`src/rtl/uart_rx_fifo.sv`:
```
// Receive-side byte buffer behind the uart receiver: captures one byte per ready
// assertion, acknowledges it with ready_clr, and queues it for the host.
module uart_rx_fifo #(
    parameter int unsigned DEPTH  = 16,
    parameter int unsigned ADDR_W = 4
) (
    input  logic              clk_50m,
    input  logic              rst,
    input  logic              rx_ready,
    input  logic [7:0]        rx_data,
    output logic              ready_clr,
    input  logic              rd_en,
    output logic [7:0]        rd_data,
    output logic              rd_valid,
    output logic              empty,
    output logic              full,
    output logic [ADDR_W:0]   count,
    output logic              overflow,
    input  logic              ovf_clr
);

    localparam int unsigned CNT_W = ADDR_W + 1;

    typedef enum logic [1:0] {
        IDLE     = 2'd0,
        ACK      = 2'd1,
        WAIT_LOW = 2'd2
    } state_t;

    state_t             state;
    logic [7:0]         mem [DEPTH];
    logic [ADDR_W-1:0]  wr_ptr;
    logic [ADDR_W-1:0]  rd_ptr;
    logic               capture;
    logic               rd_acc;
    logic               wr_acc;
    logic               drop;
    logic [CNT_W-1:0]   count_next;

    // Acceptance decode; a full FIFO still takes a byte if a read frees a slot this cycle.
    always_comb begin
        capture    = (state == IDLE) && rx_ready;
        rd_acc     = rd_en && !empty;
        wr_acc     = capture && (!full || rd_acc);
        drop       = capture && !wr_acc;
        count_next = count;
        if (wr_acc && !rd_acc) begin
            count_next = count + CNT_W'(1);
        end else if (rd_acc && !wr_acc) begin
            count_next = count - CNT_W'(1);
        end
    end

    // Capture FSM: one write per ready assertion, acknowledge one cycle after ACK.
    always_ff @(posedge clk_50m) begin
        if (rst) begin
            state     <= IDLE;
            ready_clr <= 1'b0;
        end else begin
            ready_clr <= (state == ACK);
            case (state)
                IDLE:     if (rx_ready) state <= ACK;
                ACK:      state <= WAIT_LOW;
                WAIT_LOW: if (!rx_ready) state <= IDLE;
                default:  state <= IDLE;
            endcase
        end
    end

    // Storage array is intentionally left unreset.
    always_ff @(posedge clk_50m) begin
        if (!rst && wr_acc) begin
            mem[wr_ptr] <= rx_data;
        end
    end

    always_ff @(posedge clk_50m) begin
        if (rst) begin
            wr_ptr   <= '0;
            rd_ptr   <= '0;
            count    <= '0;
            empty    <= 1'b1;
            full     <= 1'b0;
            rd_data  <= 8'h00;
            rd_valid <= 1'b0;
            overflow <= 1'b0;
        end else begin
            rd_valid <= rd_acc;
            if (wr_acc) begin
                wr_ptr <= wr_ptr + ADDR_W'(1);
            end
            if (rd_acc) begin
                rd_data <= mem[rd_ptr];
                rd_ptr  <= rd_ptr + ADDR_W'(1);
            end
            count <= count_next;
            empty <= (count_next == CNT_W'(0));
            full  <= (count_next == CNT_W'(DEPTH));
            // A drop in the same cycle as a clear leaves the flag set.
            if (drop) begin
                overflow <= 1'b1;
            end else if (ovf_clr) begin
                overflow <= 1'b0;
            end
        end
    end

endmodule
```
`config.mk`:
```
export PLATFORM = asap7
export DESIGN_NAME = uart_rx_fifo
export DESIGN_NICKNAME = d
export VERILOG_FILES = /design/src/rtl/uart_rx_fifo.sv
export SDC_FILE = /design/constraint.sdc
export NUM_CORES = 1
export LEC_CHECK = 0
export ABC_AREA = 1
export BUFFER_PORTS_ARGS = -buffer_cell BUFx2_ASAP7_75t_R
export CAP_MARGIN = 10
export CORE_ASPECT_RATIO = 0.9
export CORE_MARGIN = 1
export CORE_UTILIZATION = 45
export CORNER = TC
export CTS_CLUSTER_DIAMETER = 10
export DETAILED_ROUTE_END_ITERATION = 10
export GPL_TIMING_DRIVEN = 0
export SKIP_CTS_REPAIR_TIMING = 1
export SLEW_MARGIN = 15
export SYNTH_ARGS = -nofsm -noshare
export SYNTH_HDL_FRONTEND = slang
export SYNTH_SLANG_ARGS = --single-unit
```
`constraint.sdc`:
```
# times in ps, capacitances in fF
create_clock -name clk_50m -period 400 [get_ports clk_50m]
set_clock_uncertainty 20 [all_clocks]
set_input_delay 20 -clock clk_50m [delete_from_list [all_inputs] [get_ports clk_50m]]
set_output_delay 20 -clock clk_50m [all_outputs]
set_load 10 [all_outputs]
```
==> run_results.csv <==
group,metric,value,unit
cts,clkLatencyLatePin,87,ps
route,vias,8040,
power,ir_drop,6.34,mV
sta,tns,0,ps
cts,clockBufferDepth,2,
power,p_leak,127,nW
synth,ys_ff_latch,156,
floorplanning,core,248,um^2
outcome,status,"completed",
synth,synthTopCellsByCount,"AO21x1, DFFHQNx1, NAND2x1, OA21x2",
power,power_density,11100,mW/mm^2
setup_path,start_kind,"flip-flop",
worst_hold_path,hold_path_class,"in -> reg",
route,drtPass1Iterations,4,
sta,max-slew-margin-rel,0.681,
synth,syn_inst,879,
floorplanning,die-area,320,um^2
finish,antennaDiodeCount,0,
floorplanning,initial_utilization,0.458,
global_routing,grt_start_max_net_pins,19,
route,drc_errors,0,
global_routing,grt_pass1_wl,4.04,mm
cts,cts.sinks,156,
setup_path,reg2reg_from,"state[1]",
sta,hold_viol,0,
floorplanning,io_pins,31,
sta,fin_crit,331,ps
synth,synthDistinctLibCells,30,
setup_path,startpoint,"state[1]",
route,antenna_left,0,
route,wl_m3,1.18,mm
finish,drive_gt1_frac,0.287,
run,drv_cap,0,
synth,netlist.top_cell.by_area,"DFFHQNx1",
synth,synth.most_common_cell,"AO21x1",
synth,async_reset_ff_frac,0,
synth,syn_area,114,um^2
floorplanning,die_w,18.7,um
setup_path,rr_worst_depth,9,
route,routed_via_density,7.37,
synth,synth.avg_cell_area,0.129,um^2
floorplanning,row_count,55,
sta,worstMarginPinSlew,102,ps
setup_path,critPathRequiredTime,454,ps
sta,fmax,3020,MHz
cts,cts_made_buffers,17,
global_routing,gr-usage-all-layers,0.106,
finish,fillers,1339,
route,drt-total-wl,2.86,mm
cts,tritoncts,"done",
setup_path,crit_fanout,10,
cts,clkTransAtPathRegs,19,ps
sta,period_share,0.828,
cts,htreeDepth,4,
route,routed.top_layer,"M5",
sta,setup_viol,0,
finish,nNetsFinal,981,
route,wl_per_cell,2.62,um
placed_design,globalplace.congestion,0.616,
synth,synth_ff_type,"DFFHQNx1",
sta,whs,3.81,ps
placed_design,place_hpwl,2.01,mm
route,drt_iter0_drc,197,
global_routing,grt_pass1_vias,6678,
synth,yosysSeqAreaShare,0.400,
placed_design,numPortBuffers,21,
synth,yosys_warnings,1,
setup_path,cp_data_arrival_time,385,ps
route,wl_m4,285,um
setup_path,cp-endpoint,"mem[6][7]",
route,wl_m2,1.35,mm
synth,synth_nets,892,
setup_path,critPathKind,"reg -> reg",
global_routing,grt_overflow,0,
synth,yosys-top-cells-area,"DFFHQNx1, AO21x1, NAND2x1, OA21x2, OAI21x1",
sta,rsz0062_at_grt,"no",
floorplanning,die_h,17.1,um
finish,area_growth,12.9,%
setup_path,rr_endpoint,"mem[6][7]",
sta,final-max-slew-violation-count,0,
synth,synth_top_area_share,0.400,
setup_path,r2r_slack,69,ps
cts,ctsRootBufferMaster,"BUFx4",
setup_path,end_kind,"flip-flop",
-- cell families after synthesis --
| group | after synthesis | share of synthesized area |
|---|---|---|
| flip-flops | 156 | 0.400 |
| buffers and inverters | 128 | 0.0791 |
| AO/OA/AOI/OAI | 336 | 0.299 |
| AND/OR/NAND/NOR | 254 | 0.214 |
| XOR/XNOR | 5 | 0.00706 |
-- placed cells by master, fill, tap and decap left out, drive strengths merged, types with 10 or more instances in the layout --
master and instances:
AND3 17, OA21 70, AO21 158, AOI21 41
INV 75, DFFHQN 156, NOR2 56, OAI21 59
AND2 10, BUF 150, NAND2 125, OR3 42
-- worst max-delay path: stages, from the launching register on --
cell and delay, ps:
DFFHQNx1 77, AND3x4 38, NAND2x2 13, NOR2x1 17, AND3x4 37, NAND2x2 27
BUFx6f 31, NAND2x1 12, OA21x2 23, BUFx2 17
-- report_power, final --
part / internal, mW / switching (mW)
combinational: 0.170 / 0.227
sequential: 0.549 / 0.0403
clock: 0.207 / 0.235
total: 0.926 / 0.502
-- layer usage --
layer  track usage  vias up
M7               0        -
M6               0        0
M5          0.0163        0
M4          0.0310       53
M3           0.171      463
M2           0.305     4413
M1               -     3111
-- state kept, by name (all words and copies together) (netlist names), 2 cells and up --
name	count
state	2
count	5
rd_ptr	4
rd_data	8
mem	128
wr_ptr	4
-- how the worst min path moves through the flow --
stage,from,to,slack (ps),cells after the start
CTS,rst,count[4],-66,2
global route,rd_en,rd_valid,2,6
finish,rd_en,rd_valid,4,6
global placement,rst,count[4],27,2
detailed placement,rst,state[0],28,2
floorplan,rd_en,rd_valid,3,1
-- cell type report --
| type | instances | area, um^2 | share of cell area |
|---|---|---|---|
| Timing Repair Buffer | 70 | 5.10 | 0.0398 |
| Inverter | 65 | 2.96 | 0.0231 |
| Tap cell | 110 | 3.21 | 0.0250 |
| Multi-Input combinational cell | 595 | 59.1 | 0.461 |
| Buffer | 63 | 6.02 | 0.0469 |
| Clock inverter | 15 | 2.99 | 0.0233 |
| Sequential cell | 156 | 45.5 | 0.355 |
| Clock buffer | 17 | 3.37 | 0.0263 |
-- per-stage QoR --
step / cells / utilization / power (mW) / instance area, um^2 / setup slack [ps]
finish: 1091 / 0.518 / 1.43 / 128 / 68.8
detailed placement: 1010 / 0.478 / 0.988 / 118 / 81.7
CTS: 1042 / 0.503 / 1.42 / 125 / 81.1
global route: 1091 / 0.518 / 1.46 / 128 / 56.1
global placement: 1010 / 0.478 / 0.988 / 118 / 83.5
floorplan: 879 / - / 0.928 / 114 / 106
Power figures use the tool's default switching activity.
